**src/rtl/ccd_capture_ctrl.sv**
```systemverilog
// OV5640 DVP frame-capture controller: arms on start, skips frames, packs byte pairs into 16-bit pixels, checks geometry.
// Optional watchdog enabled by defining CCD_CAPTURE_TIMEOUT_EN.
module ccd_capture_ctrl #(
    parameter int CW          = 12,
    parameter int TIMEOUT_CYC = 1000000
) (
    input  logic          CCD_PCLK,
    input  logic          CCD_RST,
    input  logic          CCD_VSYNC,
    input  logic          CCD_HSYNC,
    input  logic [7:0]    CCD_DATA,
    input  logic          start,
    input  logic          stop,
    input  logic          continuous,
    input  logic [3:0]    skip_frames,
    input  logic [CW-1:0] cfg_hsize,
    input  logic [CW-1:0] cfg_vsize,
    output logic          busy,
    output logic [15:0]   pix_data,
    output logic          pix_valid,
    output logic          pix_sof,
    output logic          line_end,
    output logic          frame_done,
    output logic          frame_err,
    output logic [3:0]    err_flags,
    output logic [CW-1:0] meas_hsize,
    output logic [CW-1:0] meas_vsize,
    output logic [15:0]   frame_cnt
);

    typedef enum logic [2:0] {
        S_IDLE,
        S_SYNC,
        S_ARM,
        S_ACTIVE,
        S_DONE
    } state_t;

    localparam logic [CW-1:0] CNT_MAX = '1;

    state_t        state;
    logic          vsync_s1, vsync_s2;
    logic          hsync_s1, hsync_s2;
    logic [7:0]    data_s1;
    logic [3:0]    skip_cnt;
    logic          stop_pending;
    logic          phase;
    logic [7:0]    hi_byte, lo_byte;
    logic          pair_ready;
    logic          sof_pending;
    logic [CW-1:0] pix_cnt;
    logic [CW-1:0] line_cnt;

    logic vs_rise, vs_fall, hs_fall;
    logic capture, line_close, vsize_bad;

    assign vs_rise = vsync_s1 & ~vsync_s2;
    assign vs_fall = ~vsync_s1 & vsync_s2;
    assign hs_fall = ~hsync_s1 & hsync_s2;
    assign busy    = (state != S_IDLE);

    // Bytes seen while VSYNC has already risen belong to blanking and are not packed.
    assign capture    = hsync_s1 & ~vsync_s1;
    assign line_close = (hs_fall | vs_rise) & ((pix_cnt != '0) | phase);
    assign vsize_bad  = (line_cnt != cfg_vsize);

`ifdef CCD_CAPTURE_TIMEOUT_EN
    localparam logic [31:0] WD_LAST = 32'(TIMEOUT_CYC - 1);
    logic [31:0] wd_cnt;
    logic        wd_run;
    logic        timeout_hit;

    assign wd_run      = (state == S_SYNC) | (state == S_ARM) | (state == S_ACTIVE);
    assign timeout_hit = wd_run & ~(vs_rise | vs_fall) & (wd_cnt == WD_LAST);

    // Held at zero in IDLE, so entering SYNC always starts a fresh count.
    always_ff @(posedge CCD_PCLK) begin
        if (CCD_RST || state == S_IDLE || vs_rise || vs_fall) begin
            wd_cnt <= '0;
        end else if (wd_run) begin
            wd_cnt <= wd_cnt + 32'd1;
        end
    end
`else
    localparam int timeout_unused = TIMEOUT_CYC;
    logic timeout_hit;
    assign timeout_hit = 1'b0;
`endif

    always_ff @(posedge CCD_PCLK) begin
        if (CCD_RST) begin
            state        <= S_IDLE;
            vsync_s1     <= 1'b0;
            vsync_s2     <= 1'b0;
            hsync_s1     <= 1'b0;
            hsync_s2     <= 1'b0;
            data_s1      <= '0;
            skip_cnt     <= '0;
            stop_pending <= 1'b0;
            phase        <= 1'b0;
            hi_byte      <= '0;
            lo_byte      <= '0;
            pair_ready   <= 1'b0;
            sof_pending  <= 1'b0;
            pix_cnt      <= '0;
            line_cnt     <= '0;
            pix_data     <= '0;
            pix_valid    <= 1'b0;
            pix_sof      <= 1'b0;
            line_end     <= 1'b0;
            frame_done   <= 1'b0;
            frame_err    <= 1'b0;
            err_flags    <= '0;
            meas_hsize   <= '0;
            meas_vsize   <= '0;
            frame_cnt    <= '0;
        end else begin
            vsync_s1 <= CCD_VSYNC;
            hsync_s1 <= CCD_HSYNC;
            data_s1  <= CCD_DATA;
            vsync_s2 <= vsync_s1;
            hsync_s2 <= hsync_s1;

            line_end   <= 1'b0;
            frame_done <= 1'b0;
            frame_err  <= 1'b0;
            pair_ready <= 1'b0;
            pix_valid  <= pair_ready;
            pix_sof    <= pair_ready & sof_pending;
            if (pair_ready) begin
                pix_data    <= {hi_byte, lo_byte};
                sof_pending <= 1'b0;
            end

            case (state)
                S_IDLE: begin
                    stop_pending <= 1'b0;
                    if (start) begin
                        skip_cnt <= skip_frames;
                        state    <= S_SYNC;
                    end
                end
                S_SYNC: begin
                    if (stop) state <= S_IDLE;
                    else if (vsync_s1) state <= S_ARM;
                end
                S_ARM: begin
                    if (stop) begin
                        state <= S_IDLE;
                    end else if (vs_fall) begin
                        if (skip_cnt != '0) begin
                            skip_cnt <= skip_cnt - 4'd1;
                            state    <= S_SYNC;
                        end else begin
                            line_cnt    <= '0;
                            pix_cnt     <= '0;
                            phase       <= 1'b0;
                            err_flags   <= '0;
                            sof_pending <= 1'b1;
                            state       <= S_ACTIVE;
                        end
                    end
                end
                S_ACTIVE: begin
                    if (stop) stop_pending <= 1'b1;
                    if (capture) begin
                        if (!phase) begin
                            hi_byte <= data_s1;
                            phase   <= 1'b1;
                        end else begin
                            lo_byte    <= data_s1;
                            pair_ready <= 1'b1;
                            phase      <= 1'b0;
                            pix_cnt    <= (pix_cnt == CNT_MAX) ? pix_cnt : pix_cnt + 1'b1;
                        end
                    end
                    if (line_close) begin
                        line_end   <= 1'b1;
                        meas_hsize <= pix_cnt;
                        if (pix_cnt != cfg_hsize) err_flags[0] <= 1'b1;
                        if (phase) err_flags[2] <= 1'b1;
                        line_cnt <= (line_cnt == CNT_MAX) ? line_cnt : line_cnt + 1'b1;
                        pix_cnt  <= '0;
                        phase    <= 1'b0;
                    end
                    if (vs_rise) state <= S_DONE;
                end
                S_DONE: begin
                    meas_vsize <= line_cnt;
                    if (vsize_bad) err_flags[1] <= 1'b1;
                    frame_done <= 1'b1;
                    frame_cnt  <= frame_cnt + 16'd1;
                    frame_err  <= (err_flags != '0) | vsize_bad;
                    if (stop) stop_pending <= 1'b1;
                    state <= (continuous && !stop_pending && !stop) ? S_ARM : S_IDLE;
                end
                default: state <= S_IDLE;
            endcase

            if (timeout_hit) begin
                err_flags[3] <= 1'b1;
                frame_err    <= 1'b1;
                state        <= S_IDLE;
            end
        end
    end

endmodule
```
**config.mk**
```make
export PLATFORM = ihp-sg13g2
export DESIGN_NAME = ccd_capture_ctrl
export DESIGN_NICKNAME = d
export VERILOG_FILES = /design/src/rtl/ccd_capture_ctrl.sv
export SDC_FILE = /design/constraint.sdc
export NUM_CORES = 1
export LEC_CHECK = 0
export BUFFER_PORTS_ARGS = -buffer_cell sg13g2_buf_2
export CORE_MARGIN = 18
export CORE_UTILIZATION = 40
export DETAILED_ROUTE_END_ITERATION = 7
export PLACE_DENSITY_LB_ADDON = 0.15
export SLEW_MARGIN = 20
export SYNTH_ARGS = -nofsm -noshare
export SYNTH_HDL_FRONTEND = slang
export SYNTH_SLANG_ARGS = --single-unit
```
**constraint.sdc**
```tcl
create_clock -name CCD_PCLK -period 3.8 [get_ports CCD_PCLK]
set_input_delay 0 -clock CCD_PCLK [delete_from_list [all_inputs] [get_ports CCD_PCLK]]
set_output_delay 0 -clock CCD_PCLK [all_outputs]
set_load 0.1 [all_outputs]
```
**ihp-sg13g2_excerpts/config.mk**
```make
# Excerpt of ihp-sg13g2/config.mk
# The design's config.mk overrides what is set with ?=.
export DONT_USE_CELLS += \
sg13g2_lgcp_1 \
sg13g2_sighold \
sg13g2_slgcp_1 \
sg13g2_dfrbp_2
export MIN_ROUTING_LAYER    ?= Metal2
export MAX_ROUTING_LAYER    ?= Metal5
```
**ihp-sg13g2_excerpts/tech.lef**
```lef
# Excerpt of ihp-sg13g2/lef/sg13g2_tech.lef
LAYER Metal1
  TYPE ROUTING ;
  DIRECTION HORIZONTAL ;
  PITCH 0.42 ;
  WIDTH 0.16 ;
END Metal1
LAYER Metal2
  TYPE ROUTING ;
  DIRECTION VERTICAL ;
  PITCH 0.48 ;
  WIDTH 0.20 ;
END Metal2
LAYER Metal3
  TYPE ROUTING ;
  DIRECTION HORIZONTAL ;
  PITCH 0.42 ;
  WIDTH 0.20 ;
END Metal3
LAYER Metal4
  TYPE ROUTING ;
  DIRECTION VERTICAL ;
  PITCH 0.48 ;
  WIDTH 0.20 ;
END Metal4
LAYER Metal5
  TYPE ROUTING ;
  DIRECTION HORIZONTAL ;
  PITCH 0.42 ;
  WIDTH 0.20 ;
END Metal5
# Excerpt of ihp-sg13g2/lef/sg13g2_stdcell.lef
SITE CoreSite
  CLASS CORE ;
  SIZE 0.48 BY 3.78 ;
END CoreSite
```
**ihp-sg13g2_excerpts/setRC.tcl**
```tcl
# Excerpt of ihp-sg13g2/setRC.tcl
# kohm/um and pF/um, for estimates until the routed wires are extracted.
set_layer_rc -layer Metal2 -resistance 2.53519E-03 -capacitance 1.69121E-04
set_layer_rc -layer Metal3 -resistance 1.54329E-03 -capacitance 1.82832E-04
set_layer_rc -layer Metal4 -resistance 6.31424E-04 -capacitance 1.66454E-04
set_layer_rc -layer Metal5 -resistance 6.84051E-04 -capacitance 8.57431E-05
set_wire_rc -signal -resistance 2.07259E-03 -capacitance 1.73072E-04
set_wire_rc -clock -resistance 2.48603E-03 -capacitance 1.44812E-04
```
**ihp-sg13g2_excerpts/cells.lib**
```liberty
/* Excerpt of the cell library that the flow read, with its values unchanged. It holds, for a
   selection of cell families, the type with the most instances after synthesis of the first run. It
   also covers part of the worst setup path after synthesis of the first run. Delay tables are given
   for some arcs of that path, cut to the rows and columns near its slews and loads. Of an arc's
   conditions, only those that set its delay on the path are kept. Everything else is left out. */
/* ihp-sg13g2/lib/sg13g2_stdcell_typ_1p20V_25C.lib */
library (sg13g2_stdcell_typ_1p20V_25C) {
  delay_model : table_lookup;
  capacitive_load_unit (1,pf);
  leakage_power_unit : "1pW";
  time_unit : "1ns";
  voltage_unit : "1V";
  nom_temperature : 25;
  nom_voltage : 1.2;
  operating_conditions (sg13g2_stdcell_typ_1p20V_25C) {
    process : 1;
    temperature : 25;
    voltage : 1.2;
  }
  lu_table_template (TIMING_DELAY_7x7ds1) {
    variable_1 : input_net_transition;
    variable_2 : total_output_net_capacitance;
  }
  cell (sg13g2_a21oi_1) {
    area : 9.072;
    cell_leakage_power : 114.477;
    pin (Y) {
      direction : "output";
      function : "!((A1*A2)+B1)";
    }
    pin (A1) {
      direction : "input";
      capacitance : 0.00301392;
    }
    pin (A2) {
      direction : "input";
      capacitance : 0.00304949;
    }
    pin (B1) {
      direction : "input";
      capacitance : 0.00287829;
    }
  }
  cell (sg13g2_and3_2) {
    area : 12.7008;
    pin (X) {
      direction : "output";
      function : "(A*B*C)";
      timing () {
        related_pin : "A";
        timing_sense : positive_unate;
        timing_type : combinational;
        cell_rise (TIMING_DELAY_7x7ds1) {
          index_1 ("0.3294, 0.6408");
          index_2 ("0.001, 0.0468");
          values ( \
            "0.216116, 0.310675", \
            "0.27672, 0.378962" \
          );
        }
      }
    }
    pin (A) {
      direction : "input";
      capacitance : 0.00255446;
    }
    pin (B) {
      direction : "input";
      capacitance : 0.00252396;
    }
    pin (C) {
      direction : "input";
      capacitance : 0.00252784;
    }
  }
  cell (sg13g2_buf_2) {
    area : 9.072;
    pin (X) {
      direction : "output";
      function : "A";
      timing () {
        related_pin : "A";
        timing_sense : positive_unate;
        timing_type : combinational;
        cell_fall (TIMING_DELAY_7x7ds1) {
          index_1 ("0.0966, 0.174");
          index_2 ("0.001, 0.0468, 0.078");
          values ( \
            "0.0973287, 0.160149, 0.195372", \
            "0.121182, 0.185907, 0.221283" \
          );
        }
      }
    }
    pin (A) {
      direction : "input";
      capacitance : 0.00261926;
    }
  }
  cell (sg13g2_dfrbpq_1) {
    area : 48.9888;
    cell_leakage_power : 510.516;
    pin (Q) {
      direction : "output";
      function : "IQ";
      timing () {
        related_pin : "CLK";
        timing_sense : non_unate;
        timing_type : rising_edge;
        cell_rise (TIMING_DELAY_7x7ds1) {
          index_1 ("0.0186, 0.0966");
          index_2 ("0.0648, 0.108, 0.18");
          values ( \
            "0.336742, 0.456284, 0.655461", \
            "0.374646, 0.494267, 0.693571" \
          );
        }
      }
    }
    pin (CLK) {
      direction : "input";
      capacitance : 0.00276968;
    }
    pin (D) {
      direction : "input";
      capacitance : 0.00141962;
    }
    pin (RESET_B) {
      direction : "input";
      capacitance : 0.00508666;
    }
    ff (IQ,IQN) {
      clear : "RESET_B'";
      clocked_on : "CLK";
      next_state : "D";
    }
  }
  cell (sg13g2_nand2_1) {
    area : 7.2576;
    cell_leakage_power : 81.2456;
    pin (Y) {
      direction : "output";
      function : "!(A*B)";
    }
    pin (A) {
      direction : "input";
      capacitance : 0.00288593;
    }
    pin (B) {
      direction : "input";
      capacitance : 0.00297812;
    }
  }
  cell (sg13g2_nand4_1) {
    area : 10.8864;
    pin (Y) {
      direction : "output";
      function : "!(A*B*C*D)";
      timing () {
        related_pin : "D";
        timing_sense : negative_unate;
        timing_type : combinational;
        cell_fall (TIMING_DELAY_7x7ds1) {
          index_1 ("0.0186, 0.0966, 0.174, 0.3294, 0.6408");
          index_2 ("0.001, 0.0234, 0.039");
          values ( \
            "0.0829563, 0.26089, 0.383439", \
            "0.108794, 0.289985, 0.412895", \
            "0.1265, 0.313436, 0.436884", \
            "0.15249, 0.354015, 0.480567", \
            "0.187634, 0.422377, 0.557601" \
          );
        }
      }
    }
    pin (A) {
      direction : "input";
      capacitance : 0.00287103;
    }
    pin (B) {
      direction : "input";
      capacitance : 0.00301034;
    }
    pin (C) {
      direction : "input";
      capacitance : 0.00302907;
    }
    pin (D) {
      direction : "input";
      capacitance : 0.00299934;
    }
  }
  cell (sg13g2_nor2_1) {
    area : 7.2576;
    cell_leakage_power : 82.9235;
    pin (Y) {
      direction : "output";
      function : "!(A+B)";
      timing () {
        related_pin : "B";
        timing_sense : negative_unate;
        timing_type : combinational;
        cell_rise (TIMING_DELAY_7x7ds1) {
          index_1 ("0.0186, 0.0966");
          index_2 ("0.001, 0.0234, 0.039");
          values ( \
            "0.0354437, 0.167884, 0.257977", \
            "0.0583183, 0.203188, 0.293381" \
          );
        }
      }
    }
    pin (A) {
      direction : "input";
      capacitance : 0.00304068;
    }
    pin (B) {
      direction : "input";
      capacitance : 0.00291906;
    }
  }
  cell (sg13g2_nor4_2) {
    area : 21.7728;
    pin (Y) {
      direction : "output";
      function : "!(A+B+C+D)";
      timing () {
        related_pin : "C";
        timing_sense : negative_unate;
        timing_type : combinational;
        cell_rise (TIMING_DELAY_7x7ds1) {
          index_1 ("0.0186, 0.0966");
          index_2 ("0.001, 0.0468");
          values ( \
            "0.0914896, 0.366506", \
            "0.115165, 0.392629" \
          );
        }
      }
    }
    pin (A) {
      direction : "input";
      capacitance : 0.00575888;
    }
    pin (B) {
      direction : "input";
      capacitance : 0.00571716;
    }
    pin (C) {
      direction : "input";
      capacitance : 0.00567206;
    }
    pin (D) {
      direction : "input";
      capacitance : 0.00553397;
    }
  }
  cell (sg13g2_o21ai_1) {
    area : 9.072;
    cell_leakage_power : 126.64;
    pin (Y) {
      direction : "output";
      function : "!((A1+A2)*B1)";
    }
    pin (A1) {
      direction : "input";
      capacitance : 0.00337155;
    }
    pin (A2) {
      direction : "input";
      capacitance : 0.0033406;
    }
    pin (B1) {
      direction : "input";
      capacitance : 0.00320963;
    }
  }
  cell (sg13g2_xor2_1) {
    area : 14.5152;
    pin (X) {
      direction : "output";
      function : "(A^B)";
      timing () {
        related_pin : "B";
        timing_sense : positive_unate;
        timing_type : combinational;
        when : "!A";
        cell_fall (TIMING_DELAY_7x7ds1) {
          index_1 ("0.0186, 0.0966, 0.174");
          index_2 ("0.001, 0.0234, 0.039");
          values ( \
            "0.0809645, 0.141876, 0.177067", \
            "0.112178, 0.174534, 0.210026", \
            "0.133433, 0.197358, 0.233275" \
          );
        }
      }
    }
    pin (A) {
      direction : "input";
      capacitance : 0.00574527;
    }
    pin (B) {
      direction : "input";
      capacitance : 0.00513561;
    }
  }
}
```
## After elaboration in Yosys (flattened, before gate mapping)

Cells that the tools add are included.

| word-level totals | value |
|---|---|
| register bits after elaboration | 127 |
| input bits | 43 |
| output and inout bits | 66 |

| operators by class | value |
|---|---|
| $add $sub $neg | 4 |
| equal/unequal tests | 25 |
| mux-type cells | 53 |
| bitwise operators | 16 |
| reduce and logical (&&, ||, !) cells | 29 |

Operator list:

| operator | number |
|---|---|
| $mux 12 | 9 |
| $pmux 12 s2 | 2 |
| $mux 3 | 9 |
| $add 12x1->12 const B | 2 |
| $eq 12x12->1 const B | 2 |
| $ne 12x12->1 | 2 |
| $ne 2x2->1 const B | 11 |
| $mux 1 | 20 |
| $reduce_and 6->1 | 3 |
| $add 16x1->16 const B | 1 |
| $mux 4 | 4 |
| $ne 3x3->1 const B | 5 |
| $pmux 3 s5 | 1 |
| $reduce_and 5->1 | 3 |
| $reduce_bool 12->1 | 1 |
| $pmux 1 s2 | 5 |
| $pmux 4 s2 | 1 |
| $reduce_bool 2->1 | 4 |
| $reduce_bool 4->1 | 2 |
| $not 1->1 | 7 |
| $reduce_and 7->1 | 1 |
| $and 1x1->1 | 6 |
| $eq 3x2->1 const B | 2 |
| $reduce_and 3->1 | 2 |
| other kinds (14) | 22 |

## Depth between registers and ports, before layout

Gate-level depths: netlist of the first run.

| depth | value |
|---|---|
| depth after elaboration | 6 |
| depth in mapped cells | 11 |
| gate-level depth less buffers | 6 |

## Worst setup path after synthesis of the first run

Ideal clock, no wire load.

| path | value |
|---|---|
| kind | register to register |
| from | reg frame_cnt[0] |
| to | reg frame_cnt[15] |
| arrival | 1509 ps |
| data required time | 3676 ps |
| setup slack | 2167 ps |
| stages on the path, launching flop included | 8 |
| buffers on the path | 1 |
| path through | dfrbpq_1 and3_2 nand4_1 buf_2 nor4_2 nand4_1 xor2_1 nor2_1 |

| between the ends | value |
|---|---|
| cells in the longest elaborated chain, start to end | 1 |

Ends and longest elaborated chain:

| item | RTL line | text |
|---|---|---|
| from (decl) | 28 | `output logic [15:0] frame_cnt` |
| from (signal assigned) | 192 | `frame_cnt <= frame_cnt + 16'd1;` |
| $add 16x1->16 | 192 |  |

Every way passes these cells.
A chain may end at the register's enable or synchronous reset.

## Worst setup path after layout of the first run

| path | value |
|---|---|
| from | reg pix_cnt[1] |
| to | reg pix_cnt[6] |

| between the ends | value |
|---|---|
| cells in the longest elaborated chain, start to end | 6 |
| elaborated cells between the ends (all ways) | 14 |

Ends and longest elaborated chain:

| item | RTL line | text |
|---|---|---|
| from (decl) | 51 | `logic [CW-1:0] pix_cnt;` |
| from (signal assigned) | 174 | `pix_cnt <= (pix_cnt == CNT_MAX) ? pix_cnt : pix_cnt + 1'b1;` |
| $add 12x1->12 | 174 |  |
| $mux 12 | 174 |  |
| $mux 12 | 167 | `if (!phase) begin` |
| $mux 12 | 166 | `if (capture) begin` |
| $mux 12 | 177 | `if (line_close) begin` |
| $pmux 12 s2 | 135 | `case (state)` |

Parallel ways exist; a longest one is shown, timed or not. The select of a mux whose other input is x is not followed.

## Use of the excerpt's cells after synthesis of the first run

Instances and area:

| cell type | number | area (µm²) |
|---|---|---|
| dfrbpq_1 | 127 | 6221.6 |
| nand2_1 | 117 | 849.1 |
| a21oi_1 | 93 | 843.7 |
| nor2_1 | 46 | 333.8 |
| o21ai_1 | 36 | 326.6 |
| xor2_1 | 27 | 391.9 |
| nand4_1 | 16 | 174.2 |
| nor4_2 | 6 | 130.6 |
| buf_2 | 6 | 54.4 |
| and3_2 | 1 | 12.7 |
| types not in the excerpt (27) | 225 | 2380.3 |
| total | 700 | 11719.0 |

## Worst setup path after synthesis of the first run, arc by arc

Ideal clock, no wire load.

| start of the path | value |
|---|---|
| kind | register to register |
| clock arrival at the launching flip-flop | 0.0000 ns |

Arc by arc:

| cell type | timing arc | edges | slew at the input (ns) | fanout | output load (pF) | cell delay (ns) |
|---|---|---|---|---|---|---|
| dfrbpq_1 | CLK->Q | rise->rise | 0.0000 | 5 | 0.1140 | 0.4640 |
| and3_2 | A->X | rise->rise | 0.4666 | 2 | 0.0062 | 0.2540 |
| nand4_1 | D->Y | rise->fall | 0.0558 | 1 | 0.0026 | 0.1079 |
| buf_2 | A->X | fall->fall | 0.1297 | 7 | 0.0256 | 0.1417 |
| nor4_2 | C->Y | fall->rise | 0.0541 | 4 | 0.0144 | 0.1832 |
| nand4_1 | D->Y | rise->fall | 0.2015 | 1 | 0.0050 | 0.1654 |
| xor2_1 | B->X | fall->fall | 0.1584 | 1 | 0.0028 | 0.1344 |
| nor2_1 | B->Y | fall->rise | 0.0876 | 1 | 0.0014 | 0.0583 |

| at the end point | value |
|---|---|
| arrival | 1.5088 ns |
| data required time | 3.6762 ns |
| setup slack | 2.1673 ns |

==> metrics.txt, run 1 <==
WP buf/inv 1; unrepaired setup endpoints after global routing no; fmax between 500 and 600 MHz; GRT Residual Overflow 0; Layout Utilization 0.515; Die Wd approximately 210 um; Pre-antenna DRT Iters 4; Post-CTS Setup Bufs 0; CP max stage delay 0.32 ns; Routed wire per std cell 23.3 um; largest net degree at the start of global routing 17; CP endpoint kind flip-flop; minimum clock period 1.81 ns; Setup Skew approximately 0.005 ns; sum of negative setup slack 0 ns; failing checks fanout limit; Area Overhead vs Synth 27.8%; PostCTS Resize Cnt 0; Hold Crit Class in -> reg; Max transition margin 0.825; Final setup viols 0; yosys warns 1; Synth Cell Area 11,700 sq um; crit share post-route 0.475; GRT Util Overall 0.0727; vias in the first global route 5,611; leakage power approximately 960 nW; H-Tree Depth 5; die height roughly 210 um; fin nets a little over 1,000; Post-Synthesis Cells 700; row count 45; Worst Path Required between 4 and 5 ns; Die Area 42,900 sq um; drt drc 0; Via Count ~5,400; Crit-path slowest cell a22oi_1; max-fanout violation count 1; CP Class reg -> reg; worst-path cell chain nor4_2, nand4_1, a22oi_1, nor2b_2, buf_1, or4_1, a21oi_1; CP max FO 8; clock-pin slew on the worst setup and hold paths 0.02 ns; Avg Vias per Cell about 5.5; share of cells above drive strength 1 0.172; Peak VDD IR 4.89 mV; Ports about 110; Slew Limit Fails 0; Seq cells post-synth between 100 and 150; placer's final routability congestion estimate between 0.5 and 0.6; max cap viols 0; 1st-iter DRT viols between 200 and 250; Worst Setup Start Kind flip-flop; Mapped Avg Cell Area about 17 sq um; CTS tree done; Crit path arrival time roughly 2 ns; Routed Antenna Nets 0; worst slew pin tran about 0.44 ns; Distinct cells, synth 37; Max Root-Sink Buffers 3; Worst-Skew Late Latency between 0.3 and 0.4 ns; sequential share of the synthesized area 0.531; Final Hold Viols 0; first-pass GRT wire length ~36,000 um; number of antenna violations at the first check in global routing 0; Placement Cell Area ~13,000 sq um; clock sinks between 100 and 150; WHS between 0.03 and 0.04 ns; IO Port Bufs around 110; CTS buffer count slightly below 50; status complete, but fails checks; core box area roughly 29,000 sq um; Post-Route WL 22,800 um; hold buffers post-CTS 17; Root Driver buf_8; antenna cell count 0; total power between 0.003 and 0.004 W; Power Density roughly 250 nW/um^2; design area between 10,000 and 15,000 sq um; initial core utilization 0.403; # Taps 0; HPWL after DPL 17,200 um; Worst path top cell family by delay simple AND/OR/NAND/NOR gates
-- where the power goes --
group / internal, W / switching [W]
sequential: 0.00183 / 0.00000807
clock: 0.00125 / 0.000499
combinational: 0.0000516 / 0.0000854
-- metrics by stage --
stage               instances  setup slack, ns
global route              981             1.82
finish                    981             1.99
CTS                       981             2.01
detailed placement        914             2.02
global placement          914             2.10
floorplan                 826             2.17
-- area by class of cell --
| class | instances | area, sq um |
|---|---|---|
| clock buffers | 49 | 1500 |
| repair buffers | 169 | 1570 |
| fillers | 1718 | 14100 |
| inverters | 16 | 87.1 |
| multi-input cells | 491 | 4650 |
| clock inverters | 1 | 5.44 |
| flip-flops and latches | 127 | 6220 |
| tie cells | 128 | 929 |
-- sequential cells by signal, indices dropped and copies added, names as in the netlist, 3 cells and up --
register	cells
pix_data	16
data_s1	8
state	3
err_flags	3
line_cnt	12
meas_vsize	12
skip_cnt	4
hi_byte	8
frame_cnt	16
lo_byte	8
meas_hsize	12
pix_cnt	12
-- cell families after synthesis --
family,synth area share
flip-flops,0.531
XOR/XNOR,0.0508
multiplexers,0.00310
other,0.00124
buffers and inverters,0.0708
AO/OA/AOI/OAI,0.113
AND/OR/NAND/NOR,0.231
-- worst register-to-register path, stage by stage (launching register included) --
cell      delay [ns]
dfrbpq_1        0.24
nor4_2          0.18
nand4_1         0.27
a22oi_1         0.32
nor2b_2         0.27
buf_1           0.21
or4_1           0.14
a21oi_1         0.06
-- cells in the mapped netlist --
library cell  instances  area, sq um
dfrbpq_1            127         6220
nand2_1             117          849
a21oi_1              93          844
nor2_1               46          334
o21ai_1              36          327
buf_1                35          254
xor2_1               27          392
nand2b_1             24          218
nand3_1              20          181
and2_1               16          145
inv_1                16         87.1
nand4_1              16          174
nor2b_1              16          145
xnor2_1              14          203
nor3_1               13          118
buf_4                12          174
buf_8                11          259
nor4_1                7         76.2
or4_1                 7          102
a22oi_1               6         65.1
buf_2                 6         54.4
nor4_2                6          131
nand3b_1              4         50.8
or2_1                 4         36.3
a221oi_1              3         43.5
and3_1                3         38.1
a21o_1                2         25.4
and4_1                2         29.0
mux2_1                2         36.3
nor2b_2               2         25.4
a21oi_2               1         14.5
and2_2                1         10.9
and3_2                1         12.7
nor2_2                1         10.9
nor3_2                1         16.3
tiehi                 1         7.26
tielo                 1         7.26
-- metal layers --
metal	global-route usage	vias up	wire length, um
Metal3	0.120	63	10300
Metal1	-	2880	-
Metal2	0.175	2414	12200
Metal4	0.00145	0	383
Metal5	0	-	0
-- cell usage in the layout, fill, tap and decap left out, types with 24 or more instances in the layout --
cell and instances:
o21ai_1 36, nor2_1 46, a21oi_1 93, tiehi 127, buf_8 33, buf_2 107
dfrbpq_1 127, nand2_1 117, buf_1 45, xor2_1 27, nand2b_1 24
-- final timing paths --
check | startpoint | end | slack, ns | cells after the start
setup / recovery | pix_cnt[1]$_SDFFE_PP0P_ | pix_cnt[6]$_SDFFE_PP0P_ | 1.99 | 7
hold / removal | cfg_hsize[4] | err_flags[0]$_SDFFE_PP0P_ | 0.04 | 5
setup reg to reg | pix_cnt[1]$_SDFFE_PP0P_ | pix_cnt[6]$_SDFFE_PP0P_ | 1.99 | 7
hold reg to reg | sof_pending$_SDFF_PP0_ | pix_sof$_SDFF_PP0_ | 0.28 | 1
(Power assumes the default switching activity.)
==> inputs of run 2 (changes only) <==
- clock period: 3.8 -> 1.8 ns (I/O delays scaled with it)
==> run 2 against run 1 <==
Cell count increased by 1.8%; first-iteration DRC count increased by 3.6%; critical path depth increased by 1; the run still ends with fanout limit unresolved; clock-buffer cell count unchanged; die area unchanged.
==> metrics.txt, run 2 (same netlist as run 1, synthesis figures left out) <==
antenna cell count 0 (unchanged); Placement Cell Area 13,300 sq um (+1.1%); Routed wire per std cell 22.6 um (-2.8%); number of antenna violations at the first check in global routing 0 (unchanged); crit share post-route 0.894 (+0.419); fin nets 1,043 (+1.8%); Routed Antenna Nets 0 (unchanged); max cap viols 0 (unchanged); WHS 0.0164 ns (-0.0193 ns); Power Density 518 nW/um^2 (+110%); # Taps 0 (unchanged); sum of negative setup slack 0 ns (unchanged); Max Root-Sink Buffers 3 (unchanged); first-pass GRT wire length 35,800 um (-0.60%); Largest regs frame_cnt: 16 flops, pix_data: 16 flops; Worst Path Required 2.04 ns (-2.00 ns); CP Class reg -> reg; minimum clock period 1.61 ns (-0.197 ns); 1st-iter DRT viols 229 (+3.6%); Final setup viols 0 (unchanged); clock-pin slew on the worst setup and hold paths 0.02 ns (about the same); Max transition margin 0.859 (+0.0348); Pre-antenna DRT Iters 4 (unchanged); CP endpoint kind flip-flop; share of cells above drive strength 1 0.173 (+0.000900); Worst path top cell family by delay simple AND/OR/NAND/NOR gates; unrepaired setup endpoints after global routing no; HPWL after DPL 17,100 um (-0.42%); placer's final routability congestion estimate 0.540 (+1.8%); worst r2r src pix_cnt[0]$_SDFFE_PP0P_; fmax 621 MHz (+12%); CP max stage delay 0.24 ns (-0.08 ns); Die Wd 207 um (unchanged); WP buf/inv 2 (+1); H-Tree Depth 5 (unchanged); GRT Residual Overflow 0 (unchanged); initial core utilization 0.403 (unchanged); max-fanout violation count 1 (unchanged); CTS buffer count 49 (unchanged); CTS tree done; GRT Util Overall 0.0726 (-0.0000914); most frequent cells in the layout dfrbpq_1, tiehi, nand2_1, buf_2, a21oi_1; Ports 109 (unchanged); row count 45 (unchanged); total power 0.00784 W (+110%); core box area 29,100 sq um (unchanged); Hold Crit Class in -> reg; Setup Skew 0.00485 ns (-0.000239 ns); placed cell count 932 (+2.0%); Post-CTS Setup Bufs 0 (unchanged); worst slew pin tran 0.352 ns (-0.0873 ns); Die Area 42,900 sq um (unchanged); Slew Limit Fails 0 (unchanged); Crit path arrival time 1.85 ns (-0.20 ns); die height 207 um (unchanged); Worst Setup Start Kind flip-flop; design area 15,100 sq um (+1.1%); Crit-path slowest cell nand3_1; clock sinks 127 (unchanged); IO Port Bufs 107 (unchanged); drt drc 0 (unchanged); failing checks fanout limit; status complete, but fails checks; Avg Vias per Cell 5.29 (-3.1%); hold path startpoint cfg_hsize[4]; worst-path cell chain buf_1, nand3_1, nor4_2, a221oi_1, nor2b_2, buf_2, or4_1, a21oi_1; Via Count 5,286 (-1.3%); leakage power 943 nW (-1.4%); Root Driver buf_8; largest net degree at the start of global routing 17 (unchanged); Final Hold Viols 0 (unchanged); vias in the first global route 5,524 (-1.6%); CP max FO 8 (unchanged); Post-Route WL 22,600 um (-1.0%); Worst-Skew Late Latency 0.37 ns (about the same); Worst Setup SP pix_cnt[0]$_SDFFE_PP0P_; Area Overhead vs Synth 29.2%; Peak VDD IR 18.8 mV (+280%); final cell count without fillers 999 (+1.8%)
-- run 2: final timing paths --
| path | slack, ns | end | cells past startpoint |
|---|---|---|---|
| worst max register to register | 0.19 | pix_cnt[7]$_SDFFE_PP0P_ | 8 |
| worst min register to register | 0.27 | pix_sof$_SDFF_PP0_ | 1 |
| worst max-delay path | 0.19 | pix_cnt[7]$_SDFFE_PP0P_ | 8 |
| worst min-delay path | 0.02 | err_flags[0]$_SDFFE_PP0P_ | 5 |
-- run 2: metrics by stage --
stage / setup WS (ns) / utilization
2_1_floorplan: 0.167 / -
3_3_place_gp: 0.173 / 0.459
3_5_place_dp: 0.159 / 0.459
4_1_cts: 0.136 / 0.520
5_1_grt: 0.0655 / 0.521
6_report: 0.191 / 0.521
-- run 2: worst register-to-register path, stage by stage (launching register included) --
cell and delay [ns]:
dfrbpq_1 0.18, buf_1 0.18, nand3_1 0.24, nor4_2 0.22, a221oi_1 0.15, nor2b_2 0.18, buf_2 0.17, or4_1 0.11
a21oi_1 0.05
-- run 2: power breakdown --
part / internal [W] / switching [W]
Clock: 0.00263 / 0.00104
Sequential: 0.00386 / 0.0000164
Combinational: 0.000110 / 0.000179
Total: 0.00660 / 0.00123
-- run 2: layout make-up --
class | count | area (sq um)
inverter | 16 | 87.1
sequential | 127 | 6220
clock buffer | 49 | 1500
clock inverter | 1 | 5.44
multi-input combinational | 491 | 4660
fill | 1719 | 13900
timing repair buffer | 187 | 1730
tie | 128 | 929
-- run 2: metal layers --
metal   part of all wire  global-route usage  up-vias  routed length (um)
Metal1                 -                   -     2916                   -
Metal2              0.54               0.177     2314               12100
Metal3              0.45               0.119       56               10200
Metal4             0.012                   0        0                 262
Metal5                 0                   0        -                   0
-- run 2: repair_timing --
action / in CTS / in global routing
setup endpoints to repair: 0 / 5
hold buffers: 17 / 0
gates resized for setup: 0 / 1
endpoints found under the hold margin: 20 / 0
==> inputs of run 3 (changes only) <==
- GPL_ROUTABILITY_DRIVEN: unset -> 0
- MAX_ROUTING_LAYER: unset -> Metal4
==> run 3 against run 2 <==
The run still ends with fanout limit unresolved; non-clock buffer count stayed put; clock skew hardly changed; clock-buffer cell count stayed put; critical endpoint unchanged.
==> metrics.txt, run 3 (same netlist as run 1, synthesis figures left out) <==
hold path startpoint cfg_hsize[4]; antenna cell count 0 (unchanged); Worst Path Required 2.04 ns (about the same); Final setup viols 0 (unchanged); fin nets 1,043 (unchanged); row count 45 (unchanged); CP max stage delay 0.26 ns (+0.02 ns); fmax 611 MHz (-1.6%); Largest regs frame_cnt: 16 flops, pix_data: 16 flops; Pre-antenna DRT Iters 4 (unchanged); initial core utilization 0.403 (unchanged); largest net degree at the start of global routing 17 (unchanged); unrepaired setup endpoints after global routing no; leakage power 943 nW (unchanged); Worst Setup Start Kind flip-flop; Final Hold Viols 0 (unchanged); Crit path arrival time 1.88 ns (+0.03 ns); Area Overhead vs Synth 29.2% (unchanged); core box area 29,100 sq um (unchanged); WHS Path Cells 5 (unchanged); CTS tree done; most frequent cells in the layout dfrbpq_1, tiehi, nand2_1, buf_2, a21oi_1; Place WS 0.159 ns (unchanged); # Taps 0 (unchanged); WHS 0.0263 ns (+0.00995 ns); Routed wire per std cell 22.7 um (+0.19%); Post-CTS Setup Bufs 0 (unchanged); number of antenna violations at the first check in global routing 0 (unchanged); Peak VDD IR 18.7 mV (-0.35%); max cap viols 0 (unchanged); CP endpoint kind flip-flop; CP max FO 8 (unchanged); worst hold endpoint err_flags[0]$_SDFFE_PP0P_; final cell count without fillers 999 (unchanged); GRT Residual Overflow 0 (unchanged); Die Area 42,900 sq um (unchanged); die height 207 um (unchanged); Max Root-Sink Buffers 3 (unchanged); minimum clock period 1.64 ns (+0.0269 ns); r2r endpoint pix_cnt[7]$_SDFFE_PP0P_; IO Port Bufs 107 (unchanged); Hold Crit Class in -> reg; Setup Skew 0.00490 ns (+0.0000445 ns); Post-Route WL 22,600 um (+0.19%); CP Class reg -> reg; worst slew pin tran 0.334 ns (-0.0185 ns); drt drc 0 (unchanged); H-Tree Depth 5 (unchanged); max-fanout violation count 1 (unchanged); Crit. path cell count 8 (unchanged); Power Density 518 nW/um^2 (about the same); placed cell count 932 (unchanged); Worst path top cell family by delay simple AND/OR/NAND/NOR gates; first-pass GRT wire length 35,900 um (+0.20%); share of cells above drive strength 1 0.173 (unchanged); total power 0.00784 W (about the same); Routed Antenna Nets 0 (unchanged); worst r2r src pix_cnt[0]$_SDFFE_PP0P_; WP buf/inv 2 (unchanged); HPWL after DPL 17,100 um (unchanged); Slew Limit Fails 0 (unchanged); 1st-iter DRT viols 251 (+9.6%); GRT Util Overall 0.101 (+0.0281); sum of negative setup slack 0 ns (unchanged); Max transition margin 0.867 (+0.00736); R2R Setup Slk 0.16 ns (-0.03 ns); setup ws final 0.164 ns (-0.0269 ns); CTS buffer count 49 (unchanged); clock sinks 127 (unchanged); worst-path cell chain buf_1, nand3_1, nor4_2, a221oi_1, nor2b_2, buf_2, or4_1, a21oi_1; crit share post-route 0.909 (+0.0149); Root Driver buf_8; Avg Vias per Cell 5.31 (+0.26%); Ports 109 (unchanged); Worst-Skew Late Latency 0.37 ns (about the same); Die Wd 207 um (unchanged); status complete, but fails checks; Via Count 5,300 (+0.26%); clock-pin slew on the worst setup and hold paths 0.02 ns (about the same); vias in the first global route 5,568 (+0.80%); Crit-path slowest cell nand3_1; failing checks fanout limit; R2R depth 8 (unchanged)
run 3: layer usage:
metal | wire (um) | GRT usage | part of all wire
Metal2 | 12000 | 0.178 | 0.53
Metal4 | 436 | 0 | 0.019
Metal5 | 0 | - | 0
Metal3 | 10200 | 0.119 | 0.45
run 3: power by group:
group / total (W) / switching [W] / internal, W
Sequential: 0.00388 / 0.0000163 / 0.00386
Combinational: 0.000289 / 0.000179 / 0.000110
Clock: 0.00367 / 0.00104 / 0.00263
Total: 0.00784 / 0.00123 / 0.00660
run 3: repair_timing:
item,4_1_cts,5_1_grt
hold endpoints to repair,20,0
hold buffers,17,0
setup endpoints to repair,0,6
gates resized for setup,0,1
run 3: worst max-delay path by stage:
stage                         startpoint  slack [ns]                          to
2_1_floorplan  frame_cnt[0]$_SDFFE_PP0P_        0.17  frame_cnt[15]$_SDFFE_PP0P_
3_3_place_gp     pix_cnt[0]$_SDFFE_PP0P_        0.17     pix_cnt[6]$_SDFFE_PP0P_
3_5_place_dp     pix_cnt[0]$_SDFFE_PP0P_        0.16     pix_cnt[6]$_SDFFE_PP0P_
4_1_cts          pix_cnt[0]$_SDFFE_PP0P_        0.14     pix_cnt[7]$_SDFFE_PP0P_
5_1_grt          pix_cnt[0]$_SDFFE_PP0P_        0.06     pix_cnt[1]$_SDFFE_PP0P_
6_report         pix_cnt[0]$_SDFFE_PP0P_        0.16     pix_cnt[7]$_SDFFE_PP0P_
run 3: worst reg2reg max path, stage delays in order (launching register included):
cell and delay (ns):
dfrbpq_1 0.18, buf_1 0.19, nand3_1 0.26, nor4_2 0.21, a221oi_1 0.14, nor2b_2 0.19, buf_2 0.17, or4_1 0.11
a21oi_1 0.06
run 3: per-stage QoR:
stage,cell area (sq um),util
3_5_place_dp,13300,0.459
3_3_place_gp,13300,0.459
5_1_grt,15100,0.521
2_1_floorplan,12600,-
4_1_cts,15100,0.520
6_report,15100,0.521
run 3: cell type report:
type / count / area [sq um]
inverters: 16 / 87.1
multi-input cells: 491 / 4660
fillers: 1719 / 13900
clock buffers: 49 / 1500
clock inverters: 1 / 5.44
flip-flops and latches: 127 / 6220
repair buffers: 187 / 1730
tie cells: 128 / 929
